==> config.mk <==
export PLATFORM = ihp-sg13g2
export DESIGN_NAME = gpu_fill_engine
export DESIGN_NICKNAME = d
export VERILOG_FILES = /design/src/rtl/gpu_fill_engine.sv
export SDC_FILE = /design/constraint.sdc
export NUM_CORES = 1
export LEC_CHECK = 0
export BUFFER_PORTS_ARGS = -buffer_cell sg13g2_buf_4
export CORE_MARGIN = 22
export CORE_UTILIZATION = 45
export CTS_BUF_LIST = sg13g2_buf_8
export CTS_CLUSTER_SIZE = 8
export DETAILED_ROUTE_END_ITERATION = 8
export GPL_TIMING_DRIVEN = 0
export HOLD_SLACK_MARGIN = 0.05
export PLACE_DENSITY_LB_ADDON = 0.15
export SLEW_MARGIN = 20
export SYNTH_ARGS = -nofsm -noshare
export SYNTH_HDL_FRONTEND = slang
export SYNTH_SLANG_ARGS = --single-unit
==> constraint.sdc <==
create_clock -name PIXEL_CLOCK -period 2.91 [get_ports PIXEL_CLOCK]
set_input_delay 0.1455 -clock PIXEL_CLOCK [delete_from_list [all_inputs] [get_ports PIXEL_CLOCK]]
set_output_delay 0.1455 -clock PIXEL_CLOCK [all_outputs]
set_load 0.01 [all_outputs]
==> src/rtl/gpu_fill_engine.sv <==
// gpu_fill_engine: takes one draw command (pixel, rectangle fill or clear),
// clamps and orders its corners, then streams one framebuffer write per
// clock in raster order (x inner, y outer, both ascending).
module gpu_fill_engine #(
    parameter logic [7:0] FB_MAX_X = 8'd199,
    parameter logic [7:0] FB_MAX_Y = 8'd149
) (
    input  logic       PIXEL_CLOCK,
    input  logic       RESET,
    input  logic [1:0] CMD_OP,
    input  logic [7:0] CMD_X0,
    input  logic [7:0] CMD_Y0,
    input  logic [7:0] CMD_X1,
    input  logic [7:0] CMD_Y1,
    input  logic [2:0] CMD_COLOR,
    input  logic       CMD_VALID,
    output logic       CMD_READY,
    input  logic       ABORT,
    output logic [7:0] FB_X,
    output logic [7:0] FB_Y,
    output logic [2:0] FB_COLOR,
    output logic       FB_WRITE,
    output logic       BUSY,
    output logic       DONE
);

    typedef enum logic [1:0] {
        IDLE,
        SETUP,
        FILL
    } state_t;

    localparam logic [1:0] OP_PIXEL = 2'b00;
    localparam logic [1:0] OP_RECT  = 2'b01;
    localparam logic [1:0] OP_NOP   = 2'b11;

    state_t     state;
    state_t     state_next;

    logic [1:0] op_q;
    logic [7:0] x0_q;
    logic [7:0] y0_q;
    logic [7:0] x1_q;
    logic [7:0] y1_q;
    logic [2:0] color_q;

    logic [7:0] x_cnt;
    logic [7:0] y_cnt;
    logic       last_sent;

    logic [7:0] cx0;
    logic [7:0] cy0;
    logic [7:0] cx1;
    logic [7:0] cy1;
    logic [7:0] xmin;
    logic [7:0] xmax;
    logic [7:0] ymin;
    logic [7:0] ymax;
    logic       accept;

    assign CMD_READY = (state == IDLE);
    assign BUSY      = (state != IDLE);
    assign accept    = CMD_VALID && CMD_READY;

    // Clamp the captured corners to the framebuffer and derive the ordered
    // fill bounds; operands only change on acceptance, so these are stable
    // for the whole command.
    always_comb begin
        cx0  = (x0_q > FB_MAX_X) ? FB_MAX_X : x0_q;
        cy0  = (y0_q > FB_MAX_Y) ? FB_MAX_Y : y0_q;
        cx1  = (x1_q > FB_MAX_X) ? FB_MAX_X : x1_q;
        cy1  = (y1_q > FB_MAX_Y) ? FB_MAX_Y : y1_q;
        xmin = 8'd0;
        xmax = FB_MAX_X;
        ymin = 8'd0;
        ymax = FB_MAX_Y;
        case (op_q)
            OP_PIXEL: begin
                xmin = cx0;
                xmax = cx0;
                ymin = cy0;
                ymax = cy0;
            end
            OP_RECT: begin
                xmin = (cx0 < cx1) ? cx0 : cx1;
                xmax = (cx0 < cx1) ? cx1 : cx0;
                ymin = (cy0 < cy1) ? cy0 : cy1;
                ymax = (cy0 < cy1) ? cy1 : cy0;
            end
            default: begin
                xmin = 8'd0;
                xmax = FB_MAX_X;
                ymin = 8'd0;
                ymax = FB_MAX_Y;
            end
        endcase
    end

    // Next-state logic; a no-op command is accepted but never leaves IDLE.
    always_comb begin
        state_next = state;
        case (state)
            IDLE: begin
                if (accept && (CMD_OP != OP_NOP)) begin
                    state_next = SETUP;
                end
            end
            SETUP: begin
                state_next = ABORT ? IDLE : FILL;
            end
            FILL: begin
                if (ABORT || last_sent) begin
                    state_next = IDLE;
                end
            end
            default: state_next = IDLE;
        endcase
    end

    // State register.
    always_ff @(posedge PIXEL_CLOCK) begin
        if (RESET) begin
            state <= IDLE;
        end else begin
            state <= state_next;
        end
    end

    // Operand capture, raster counters and registered framebuffer outputs;
    // the cycle after the final write is spent in FILL to raise DONE.
    always_ff @(posedge PIXEL_CLOCK) begin
        if (RESET) begin
            op_q      <= 2'd0;
            x0_q      <= 8'd0;
            y0_q      <= 8'd0;
            x1_q      <= 8'd0;
            y1_q      <= 8'd0;
            color_q   <= 3'd0;
            x_cnt     <= 8'd0;
            y_cnt     <= 8'd0;
            last_sent <= 1'b0;
            FB_X      <= 8'd0;
            FB_Y      <= 8'd0;
            FB_COLOR  <= 3'd0;
            FB_WRITE  <= 1'b0;
            DONE      <= 1'b0;
        end else begin
            FB_WRITE <= 1'b0;
            DONE     <= 1'b0;
            case (state)
                IDLE: begin
                    if (accept) begin
                        op_q    <= CMD_OP;
                        x0_q    <= CMD_X0;
                        y0_q    <= CMD_Y0;
                        x1_q    <= CMD_X1;
                        y1_q    <= CMD_Y1;
                        color_q <= CMD_COLOR;
                        if (CMD_OP == OP_NOP) begin
                            DONE <= 1'b1;
                        end
                    end
                end
                SETUP: begin
                    if (!ABORT) begin
                        x_cnt     <= xmin;
                        y_cnt     <= ymin;
                        last_sent <= 1'b0;
                    end
                end
                FILL: begin
                    if (!ABORT) begin
                        if (last_sent) begin
                            DONE <= 1'b1;
                        end else begin
                            FB_X     <= x_cnt;
                            FB_Y     <= y_cnt;
                            FB_COLOR <= color_q;
                            FB_WRITE <= 1'b1;
                            if (x_cnt == xmax) begin
                                x_cnt <= xmin;
                                if (y_cnt == ymax) begin
                                    last_sent <= 1'b1;
                                end else begin
                                    y_cnt <= y_cnt + 8'd1;
                                end
                            end else begin
                                x_cnt <= x_cnt + 8'd1;
                            end
                        end
                    end
                end
                default: begin
                    last_sent <= 1'b0;
                end
            endcase
        end
    end

endmodule

# After elaboration in Yosys (flattened, before gate mapping)
# Index checks and enable logic that the tools add are counted.
# classes
bitwise,4
reduce_logical,14
n_addsub,2
n_lt_le_gt_ge,6
n_eq_ne,14
mux,39
# ops
cell,n
$mux 8,17
$pmux 8 s2,6
$gt 8x8->1 const B,4
$add 8x1->8 const B,2
$eq 8x8->1,2
$lt 8x8->1,2
$ne 2x2->1 const B,7
$mux 1,10
$mux 2,3
$pmux 2 s3,1
$reduce_and 3->1,2
$reduce_and 6->1,1
$eq 2x1->1 const B,2
$eq 2x2->1 const B,2
$logic_not 2->1,2
$not 1->1,4
$reduce_and 2->1,2
$reduce_and 4->1,1
$reduce_bool 2->1,2
$pmux 1 s3,1
$reduce_or 3->1,1
$logic_and 1x1->1,2
$ne 2x1->1 const B,1
$pmux 1 s2,1
$logic_or 1x1->1,1
# totals
out_inout_bits,23
register_bits,77
elab_cells,94

# Longest topological paths before layout
# Gate-level depths: netlist of the first run.
# depth
word_depth,11
ltp_mapped,17
mapped_depth_nobuf,11

# Least setup slack after synthesis of the first run
# No wires, ideal clock.
# synth_timing
kind,flip-flop to flip-flop
from,register y1_q[5]
to,register last_sent
setup_ns,0.126
setup_slack_ns,0.854
n_path_buf,4
path_stages_with_launch,16
arrival_time_ns,1.930
path_cell_list,dfrbpq_1 buf_16 or3_1 a21oi_2 nor2_2 a221oi_1 nand4_1 buf_4 a21oi_2 mux2_1 and2_1 a221oi_1 buf_4 buf_16 nand4_1 a21oi_1
# synth_via
elab_chain_len,11
# synth_rtl
item,line_no,source
from (decl),44,logic [7:0] y1_q;
from (signal assigned),137,y1_q <= 8'd0;
from (signal assigned),157,y1_q <= CMD_Y1;
$gt 8x8->1,72,cy1 = (y1_q > FB_MAX_Y) ? FB_MAX_Y : y1_q;
$mux 8 (*),72,
$lt 8x8->1,88,ymax = (cy0 < cy1) ? cy1 : cy0;
$mux 8 (*),88,
$pmux 8 s2 (*),77,case (op_q)
$eq 8x8->1 (*),182,if (y_cnt == ymax) begin
$mux 1 (*),182,
$mux 1 (*),180,if (x_cnt == xmax) begin
$mux 1 (*),173,if (last_sent) begin
$mux 1 (*),172,if (!ABORT) begin
$pmux 1 s3 (*),150,case (state)
to (signal assigned),168,last_sent <= 1'b0;
to (signal assigned),183,last_sent <= 1'b1;
to (signal assigned),194,last_sent <= 1'b0;
to (decl),49,logic last_sent;
# Mark *: on every way between the ends. The rest lies on a longest branch, timed or not. The select of a mux whose other input is x is not followed.
# A chain may end at the register's enable or synchronous reset.

# Worst setup path in the final report of the first run
# layout_timing
from,register x1_q[7]
to,register y_cnt[6]
# layout_via
elab_chain_len,8
# layout_rtl
item,line_no,source
from (decl),43,logic [7:0] x1_q;
from (signal assigned),136,x1_q <= 8'd0;
from (signal assigned),156,x1_q <= CMD_X1;
$gt 8x8->1,71,cx1 = (x1_q > FB_MAX_X) ? FB_MAX_X : x1_q;
$mux 8 (*),71,
$lt 8x8->1,86,xmax = (cx0 < cx1) ? cx1 : cx0;
$mux 8 (*),86,
$pmux 8 s2 (*),77,
$eq 8x8->1 (*),180,
$ne 2x2->1 (no source line) (*),n/a,
$reduce_and 6->1 (no source line) (*),n/a,
to (signal assigned),167,y_cnt <= ymin;
to (signal assigned),185,y_cnt <= y_cnt + 8'd1;
to (decl),48,logic [7:0] y_cnt;
# Mark *: on every way between the ends. The rest lies on a longest branch, timed or not.

==> impl_metrics.py, run 1 <==
metrics = {
    "run_status": {
        "status": "complete, but fails checks",
        "violations": "max-fanout violations",
    },
    "yosys": {
        "synth-compound-area-share_pct": 19.9,
        "yosys-top-cells-area": "dfrbpq_1 (37%), nand2_1 (11%), a21oi_1 (7.5%)",
        "seq_area_frac_synth_pct": 37.2,
        "ys_top_cells_by_count": "nand2_1 (147), a21oi_1 (84), dfrbpq_1 (77), o21ai_1 (61), nor2_1 (44)",
        "yosys.area_share.xor_xnor_pct": 1.00,
        "yosys.area.top_type": "dfrbpq_1",
        "yosys.area_share.simple_pct": 29.8,
        "synth.most_common_cell": "nand2_1",
        "syn_inst": 756,
        "syn_area_sq_mm": 0.0101,
        "synth_top_area_share_pct": 37.2,
        "ys_ff_latch": 77,
        "synthMuxAreaShare_pct": 2.68,
        "ys_warn_count": 1,
        "avgSynthCellArea_sq_um": 13.4,
        "ys_types": 35,
        "synth_ff_type": "dfrbpq_1",
        "synth_comb_area_leader": "simple AND/OR/NAND/NOR gates",
    },
    "die": {
        "die_area_sq_mm": 0.0377,
        "fp.dieH_microns": 194,
        "core_area_sq_mm": 0.0221,
        "initial_utilization_pct": 45.9,
        "die_x_microns": 194,
        "tap_cells": 0,
        "rows": 39,
        "ios": 64,
    },
    "cells_and_area": {
        "finalNetCount": 1003,
        "fillCellCount": 1284,
        "num_antenna_cells": 0,
        "layout-drive-gt1-share_pct": 13.0,
        "fin_util_pct": 56.1,
        "final_cell_area_sq_mm": 0.0124,
        "area_delta_synth_final_pct": 22.1,
    },
    "sta": {
        "period_needed_ps": 2710,
        "setup_violations": 0,
        "drv_fanout": 1,
        "rsz0062_at_grt": "no",
        "max_slew_margin_pct": 88.3,
        "setup_tns_ps": 0,
        "worst_slew_pin_slew_ps": 294,
        "slew_viol_final": 0,
        "max_freq_mhz": 369,
        "finalClockSkew_ps": 4.29,
        "hold_viol_final": 0,
        "post-route-period-util_pct": 93.0,
    },
    "power": {
        "power.internal_uw": 2080,
        "leakage_uw": 0.666,
        "seq_power_share_pct": 57.0,
        "p_comb_share_pct": 15.6,
        "irDropWorstVdd_v": 0.00311,
        "p_clk_share_pct": 27.4,
        "power_switching_uw": 539,
        "p_per_area_mw_per_mm2": 212,
        "power.share.switching_pct": 20.6,
    },
    "clocking": {
        "clockRootBuffer": "buf_8",
        "clk_path_buf_depth": 2,
        "cts-buffers-inserted": 17,
        "clk_pin_slew_worst_paths_ps": 30,
        "clock_latency_ps": 230,
        "cts_tree": "done",
        "cts_hold_buf": 0,
        "htree_levels": 4,
        "cts.sink_count": 77,
    },
    "placed_design": {
        "placed_cell_area_sq_mm": 0.0119,
        "dp_hpwl_microns": 18600,
        "gp_congestion": 0.531,
        "port_buffers": 63,
    },
    "routing": {
        "drc_errors": 0,
        "drt_iter0_drc": 307,
        "first_pass_iters": 5,
        "num_vias": 5794,
        "vias_per_cell": 6.02,
        "wl_per_cell_microns": 23.5,
        "ant_nets": 0,
        "drt_wl_total_microns": 22600,
    },
    "setup_path": {
        "cp-start-kind": "flip-flop",
        "required_ps": 3010,
        "worst_setup_path_end_kind": "flip-flop",
        "crit_arrival_ps": 2810,
        "path_class": "reg -> reg",
        "crit_fanout": 8,
    },
    "global_routing": {
        "grt_pass1_wl_microns": 35700,
        "antenna_found_initial": 0,
        "overflow": 0,
        "first_global_vias": 5687,
        "grt_start_max_net_pins": 17,
        "track_usage_pct": 8.29,
    },
    "job": {
        "drv_cap": 0,
    },
    "min_path": {
        "hold_path.class": "in -> reg",
    },
}
## through the flow
stage	power, uW	instances	hold slack (ps)	worst slack, ps
floorplan	1780	832	251	854
global placement	1880	895	281	651
detailed placement	1910	942	287	7.49
CTS	2630	963	69.1	73.3
global route	2730	963	65.8	13.4
finish	2620	963	81.9	202
## cells by family after synthesis
family / after synthesis
AND/OR/NAND/NOR: 349
AO/OA/AOI/OAI: 199
buffers and inverters: 108
flip-flops: 77
multiplexers: 15
XOR/XNOR: 7
other: 1
## worst max-delay path, cell delays in order (launching register included)
cell and delay (ps):
dfrbpq_1 190, buf_8 80, buf_2 120, nand2_2 100
buf_4 100, buf_2 110, a221oi_1 140, o21ai_1 150
a22oi_1 130, buf_4 140, a21oi_2 70, or3_1 150
a221oi_1 130, and4_1 190, buf_2 100, a22oi_1 80
buf_4 110, buf_4 80, buf_1 140, or4_1 210
o21ai_1 40
## layout by cell type, fill, tap and decap left out
| cell type | netlist | final |
|---|---|---|
| nand2_1 | 147 | 147 |
| buf_1 | 41 | 84 |
| a21oi_1 | 84 | 84 |
| dfrbpq_1 | 77 | 77 |
| tiehi | 1 | 77 |
| buf_4 | 14 | 77 |
| o21ai_1 | 61 | 61 |
| nor2_1 | 44 | 43 |
| inv_1 | 37 | 40 |
| nor3_1 | 32 | 32 |
| nand2b_1 | 23 | 23 |
| nand3_1 | 21 | 21 |
| a221oi_1 | 20 | 20 |
| buf_8 | 2 | 19 |
| and2_1 | 17 | 17 |
| buf_2 | 12 | 17 |
| a22oi_1 | 17 | 17 |
| mux2_1 | 15 | 15 |
| a21o_1 | 12 | 12 |
| or4_1 | 11 | 11 |
| nand4_1 | 10 | 10 |
| or3_1 | 9 | 9 |
| nand3b_1 | 7 | 7 |
| xnor2_1 | 6 | 6 |
| nor2b_1 | 5 | 5 |
| or2_1 | 5 | 5 |
| a21oi_2 | 5 | 5 |
| nor4_1 | 5 | 5 |
| and4_1 | 5 | 5 |
| and3_1 | 4 | 4 |
| buf_16 | 2 | 2 |
| nor3_2 | 2 | 2 |
| nor2_2 | 1 | 2 |
| nand2_2 | 1 | 1 |
| xor2_1 | 1 | 1 |
## area by class of cell
type / instances / area [sq um] / area share [%]
Buffer: 71 / 748 / 6.03
Inverter: 37 / 201 / 1.63
Tie cell: 77 / 559 / 4.51
Timing Repair Buffer: 111 / 1270 / 10.3
Sequential cell: 77 / 3770 / 30.5
Clock inverter: 3 / 16.3 / 0.132
Multi-Input combinational cell: 570 / 5420 / 43.7
Clock buffer: 17 / 401 / 3.24
## metal layers
| layer | wire (microns) | part of all wire (%) | global-route usage, % | vias to the layer above |
|---|---|---|---|---|
| Metal1 | - | - | - | 3006 |
| Metal2 | 11000 | 48 | 19.9 | 2592 |
| Metal3 | 10800 | 48 | 13.9 | 196 |
| Metal4 | 931 | 4.1 | 0.0121 | 0 |
| Metal5 | 0 | 0 | 0 | - |
## flip-flops by register name (all words and copies together), names as in the netlist, 8 cells and up
signal / cells
x1_q: 8
y1_q: 8
y_cnt: 8
x0_q: 8
FB_X: 8
x_cnt: 8
FB_Y: 8
y0_q: 8
## worst paths after layout
path,slack (ps),start,depth (start not counted),endpoint
setup / recovery,200,x1_q[7],20,y_cnt[6]
hold / removal,80,CMD_X0[0],3,x0_q[0]
setup reg to reg,200,x1_q[7],20,y_cnt[6]
hold reg to reg,290,color_q[0],2,FB_COLOR[0]
## power groups by stage
stage                     Combinational [uW]  Clock, uW  Sequential (uW)
after floorplan                          278          0             1500
after global placement                   373          0             1510
after detailed placement                 399          0             1510
after CTS                                402        737             1490
after global routing                     452        778             1500
final                                    409        717             1490
## repair_timing
item	in CTS	in global routing
gates resized for setup	0	6
endpoints found under the setup margin	1	11
pin swaps	1	1
setup buffers	1	0
Power figures use the tool's default switching activity.
==> run 2: changes to the inputs <==
==> constraint.sdc (replaced) <==
create_clock -name PIXEL_CLOCK -period 3.06 [get_ports PIXEL_CLOCK]
set_input_delay 0.153 -clock PIXEL_CLOCK [delete_from_list [all_inputs] [get_ports PIXEL_CLOCK]]
set_output_delay 0.153 -clock PIXEL_CLOCK [all_outputs]
set_load 0.01 [all_outputs]
==> impl_metrics.py, run 2 (synthesized netlist as in run 1, its figures left out) <==
metrics = {
    "clocking": {
        "clk_pin_slew_worst_paths_ps": 30,
        "cts.sink_count": 77,
        "htree_levels": 4,
        "cts-buffers-inserted": 17,
        "cts_tree": "done",
        "clock_latency_ps": 230,
        "clk_path_buf_depth": 2,
        "cts_hold_buf": 0,
        "clockRootBuffer": "buf_8",
    },
    "cells_and_area": {
        "finalNetCount": 1003,
        "fin_util_pct": 56.1,
        "layout-drive-gt1-share_pct": 12.5,
        "layout_commonest_cell": "nand2_1",
        "num_antenna_cells": 0,
        "layout_common_cells": "nand2_1 (147), buf_1 (88), a21oi_1 (84)",
        "area_delta_synth_final_pct": 22.0,
        "final_cell_area_sq_mm": 0.0124,
    },
    "global_routing": {
        "grt_pass1_wl_microns": 35700,
        "grt_start_max_net_pins": 17,
        "antenna_found_initial": 0,
        "first_global_vias": 5685,
        "track_usage_pct": 8.28,
        "overflow": 0,
    },
    "routing": {
        "drt_iter0_drc": 313,
        "num_vias": 5781,
        "wl_per_cell_microns": 23.5,
        "drc_errors": 0,
        "first_pass_iters": 4,
        "vias_per_cell": 6.00,
        "drt_wl_total_microns": 22600,
        "ant_nets": 0,
    },
    "power": {
        "irDropWorstVdd_v": 0.00294,
        "leakage_uw": 0.666,
        "p_per_area_mw_per_mm2": 201,
    },
    "sta": {
        "rsz0062_at_grt": "no",
        "whs_ps": 90.9,
        "max_freq_mhz": 352,
        "drv_fanout": 1,
        "worst_slew_pin_slew_ps": 293,
        "slew_viol_final": 0,
        "post-route-period-util_pct": 92.9,
        "hold_viol_final": 0,
        "setup_violations": 0,
        "max_slew_margin_pct": 88.3,
        "layout_setup_ws_ps": 217,
        "setup_tns_ps": 0,
        "period_needed_ps": 2840,
        "finalClockSkew_ps": 4.47,
    },
    "min_path": {
        "hold_path.class": "in -> reg",
    },
    "setup_path": {
        "slowest_stage": "or4_1",
        "required_ps": 3160,
        "crit_arrival_ps": 2940,
        "path_class": "reg -> reg",
        "cp-start-kind": "flip-flop",
        "worstPathCellList": "buf_8, buf_1, nand2_2, buf_4, buf_1, o21ai_1, a22oi_1, a21o_1, buf_2, buf_2, a21oi_2, mux2_1, o21ai_1, and4_1, buf_2, a22oi_1, buf_4, buf_4, buf_1, or4_1, o21ai_1",
        "slowest_delay_ps": 210,
        "crit_fanout": 8,
        "worst_setup_path_end_kind": "flip-flop",
    },
    "die": {
        "core_area_sq_mm": 0.0221,
        "ios": 64,
        "die_x_microns": 194,
        "rows": 39,
        "tap_cells": 0,
        "die_area_sq_mm": 0.0377,
        "fp.dieH_microns": 194,
        "initial_utilization_pct": 45.9,
    },
    "run_status": {
        "violations": "max-fanout violations",
        "status": "complete, but fails checks",
    },
    "placed_design": {
        "dp_hpwl_microns": 18600,
        "placed_cell_area_sq_mm": 0.0119,
        "port_buffers": 63,
        "pre_cts_slack_ps": 157,
        "gp_congestion": 0.531,
    },
    "job": {
        "drv_cap": 0,
    },
}
==> run 2: changes by cell type in the layout (fill, tap and decap cells not counted) <==
cell	before	now
buf_2	17	13
nor2_1	43	44
buf_1	84	88
nor2_2	2	1
==> run 2: what timing repair did <==
item,4_1_cts,5_1_grt
endpoints found under the hold margin,0,0
gates resized for setup,0,1
setup endpoints to repair,0,9
setup buffers,0,1
==> run 2: layer usage <==
metal,up-vias,wire [microns],GRT usage [%]
Metal1,3008,-,-
Metal2,2579,10900,19.9
Metal3,189,10700,13.9
Metal4,5,949,0.0121
Metal5,-,42,0
==> run 2: power by group <==
group	switching (uW)	internal, uW
clock network	275	407
logic	221	166
registers	16.4	1400
==> run 2: path summary, 6_finish.rpt <==
path,start,end,slack [ps],cells after the start
max reg2reg,x1_q[7],y_cnt[6],220,21
max,x1_q[7],y_cnt[6],220,21
min reg2reg,color_q[0],FB_COLOR[0],300,2
min,CMD_X1[0],x1_q[0],90,3
==> run 2: metrics by stage <==
step | power, uW | instances
after floorplan | 1690 | 832
after CTS | 2500 | 962
after global routing | 2590 | 963
after global placement | 1790 | 895
final | 2490 | 963
after detailed placement | 1810 | 942
==> run 2: cell type report <==
type / instances / area [sq um]
buffer: 71 / 748
clock buffer: 17 / 401
clock inverter: 3 / 16.3
fill: 1285 / 9700
inverter: 37 / 201
multi-input combinational: 570 / 5410
sequential: 77 / 3770
tie: 77 / 559
timing repair buffer: 111 / 1260
==> run 2: worst max-delay path: cells and delay by family, from the launching register on <==
kind | cells | cell delay, ps
flip-flops | 1 | 190
buffers and inverters | 10 | 1120
multiplexers | 1 | 190
AND/OR/NAND/NOR | 3 | 490
AO/OA/AOI/OAI | 7 | 710
==> run 3: changes to the inputs <==
--- a/config.mk
+++ b/config.mk
@@ -14,6 +14,7 @@
 export GPL_TIMING_DRIVEN = 0
 export HOLD_SLACK_MARGIN = 0.05
 export PLACE_DENSITY_LB_ADDON = 0.15
+export RECOVER_POWER = 50
 export SLEW_MARGIN = 20
 export SYNTH_ARGS = -nofsm -noshare
 export SYNTH_HDL_FRONTEND = slang
==> impl_metrics.py, run 3 (synthesized netlist as in run 1, its figures left out) <==
metrics = {
    "routing": {
        "wl_metal3_microns": 10600,
        "metal4_wirelength_microns": 1030,
        "drc_errors": 0,
        "metal2Wirelength_microns": 10900,
        "drt_iter0_drc": 310,
        "num_vias": 5776,
        "wl_per_cell_microns": 23.4,
        "first_pass_iters": 4,
        "drt_wl_total_microns": 22600,
        "vias_per_cell": 6.00,
        "ant_nets": 0,
    },
    "global_routing": {
        "grt_pass1_wl_microns": 35700,
        "antenna_found_initial": 0,
        "track_usage_pct": 8.28,
        "grt_start_max_net_pins": 17,
        "overflow": 0,
        "first_global_vias": 5685,
    },
    "setup_path": {
        "worst_setup_path_end_kind": "flip-flop",
        "required_ps": 3160,
        "crit_start": "x1_q[7]",
        "path_class": "reg -> reg",
        "crit_fanout": 8,
        "r2r_start": "x1_q[7]",
        "cp-start-kind": "flip-flop",
        "crit_arrival_ps": 2940,
    },
    "min_path": {
        "worstHoldStart": "CMD_X0[0]",
        "hold_path.class": "in -> reg",
    },
    "clocking": {
        "cts.sink_count": 77,
        "clock_latency_ps": 230,
        "htree_levels": 4,
        "cts-buffers-inserted": 17,
        "clk_pin_slew_worst_paths_ps": 30,
        "clockRootBuffer": "buf_8",
        "clk_path_buf_depth": 2,
        "cts_tree": "done",
    },
    "run_status": {
        "violations": "max-fanout violations",
        "status": "complete, but fails checks",
    },
    "cells_and_area": {
        "area_delta_synth_final_pct": 21.3,
        "multi_input_area_sq_mm": 0.00541,
        "fin_util_pct": 55.7,
        "final_cell_area_sq_mm": 0.0123,
        "fillCellCount": 1292,
        "layout_common_cells": "nand2_1 (147), buf_1 (99), a21oi_1 (84), dfrbpq_1 (77), tiehi (77)",
        "finalNetCount": 1003,
        "num_antenna_cells": 0,
        "register_area_sq_mm": 0.00377,
        "layout-drive-gt1-share_pct": 9.97,
        "layout_commonest_cell": "nand2_1",
    },
    "sta": {
        "max_slew_margin_pct": 88.8,
        "rsz0062_at_grt": "no",
        "max_freq_mhz": 352,
        "hold_viol_final": 0,
        "worst_slew_pin_slew_ps": 282,
        "layout_setup_ws_ps": 219,
        "setup_tns_ps": 0,
        "drv_fanout": 1,
        "whs_ps": 89.6,
        "finalClockSkew_ps": 4.11,
        "post-route-period-util_pct": 92.9,
        "period_needed_ps": 2840,
        "setup_violations": 0,
        "slew_viol_final": 0,
    },
    "die": {
        "core_area_sq_mm": 0.0221,
        "die_x_microns": 194,
        "fp.dieH_microns": 194,
        "initial_utilization_pct": 45.9,
        "tap_cells": 0,
        "die_area_sq_mm": 0.0377,
        "ios": 64,
        "rows": 39,
    },
    "placed_design": {
        "port_buffers": 63,
        "placed_cell_area_sq_mm": 0.0119,
        "pre_cts_slack_ps": 157,
        "gp_congestion": 0.531,
        "dp_hpwl_microns": 18600,
    },
    "power": {
        "irDropWorstVdd_v": 0.00294,
        "p_per_area_mw_per_mm2": 202,
        "leakage_uw": 0.666,
    },
    "job": {
        "drv_cap": 0,
    },
}
==> run 3: changes by cell type in the layout (fill, tap and decap cells not counted), sizes merged <==
cell         delta
buf            -13
dlygate4sd2    +13
==> run 3: timing repair <==
action / 4_1_cts / 5_1_grt
setup buffers: 0 / 1
endpoints found under the setup margin: 0 / 9
hold buffers: 0 / 0
resized for setup: 0 / 1
==> run 3: final cells by class <==
cell class	count	share of cell area [%]
Clock inverter	3	0.133
Buffer	71	6.06
Tie cell	77	4.54
Multi-Input combinational cell	570	44.0
Inverter	37	1.64
Clock buffer	17	3.26
Sequential cell	77	30.7
Timing Repair Buffer	111	9.69
==> run 3: final timing paths <==
path	endpoint	slack (ps)	depth (start not counted)
setup / recovery	y_cnt[6]	220	21
hold / removal	x0_q[0]	90	3
setup reg to reg	y_cnt[6]	220	21
hold reg to reg	FB_Y[4]	290	2
==> run 3: metal layers <==
layer	track usage, %	share of wire, %	up-vias
Metal1	-	-	3007
Metal5	0	0.23	-
Metal2	19.9	48	2556
Metal4	0.0121	4.6	7
Metal3	13.9	47	206
==> run 3: worst max-delay path, cell delays in order, from the launching register on <==
cell,delay [ps]
dfrbpq_1,190
buf_8,80
buf_1,170
nand2_2,120
buf_4,100
buf_1,140
o21ai_1,150
a22oi_1,80
a21o_1,140
buf_2,80
buf_2,120
a21oi_2,150
mux2_1,190
o21ai_1,50
and4_1,160
buf_2,100
a22oi_1,90
buf_4,120
buf_4,80
buf_1,140
or4_1,210
o21ai_1,40
==> run 3: report_power, final <==
group          internal, uW  switching [uW]
clock network           407             274
registers              1400            16.2
logic                   165             221
==> run 3: through the flow <==
stage / total power [uW] / std cells
after global placement: 1790 / 895
after global routing: 2590 / 963
final: 2490 / 963
after floorplan: 1690 / 832
after CTS: 2500 / 962
after detailed placement: 1810 / 942
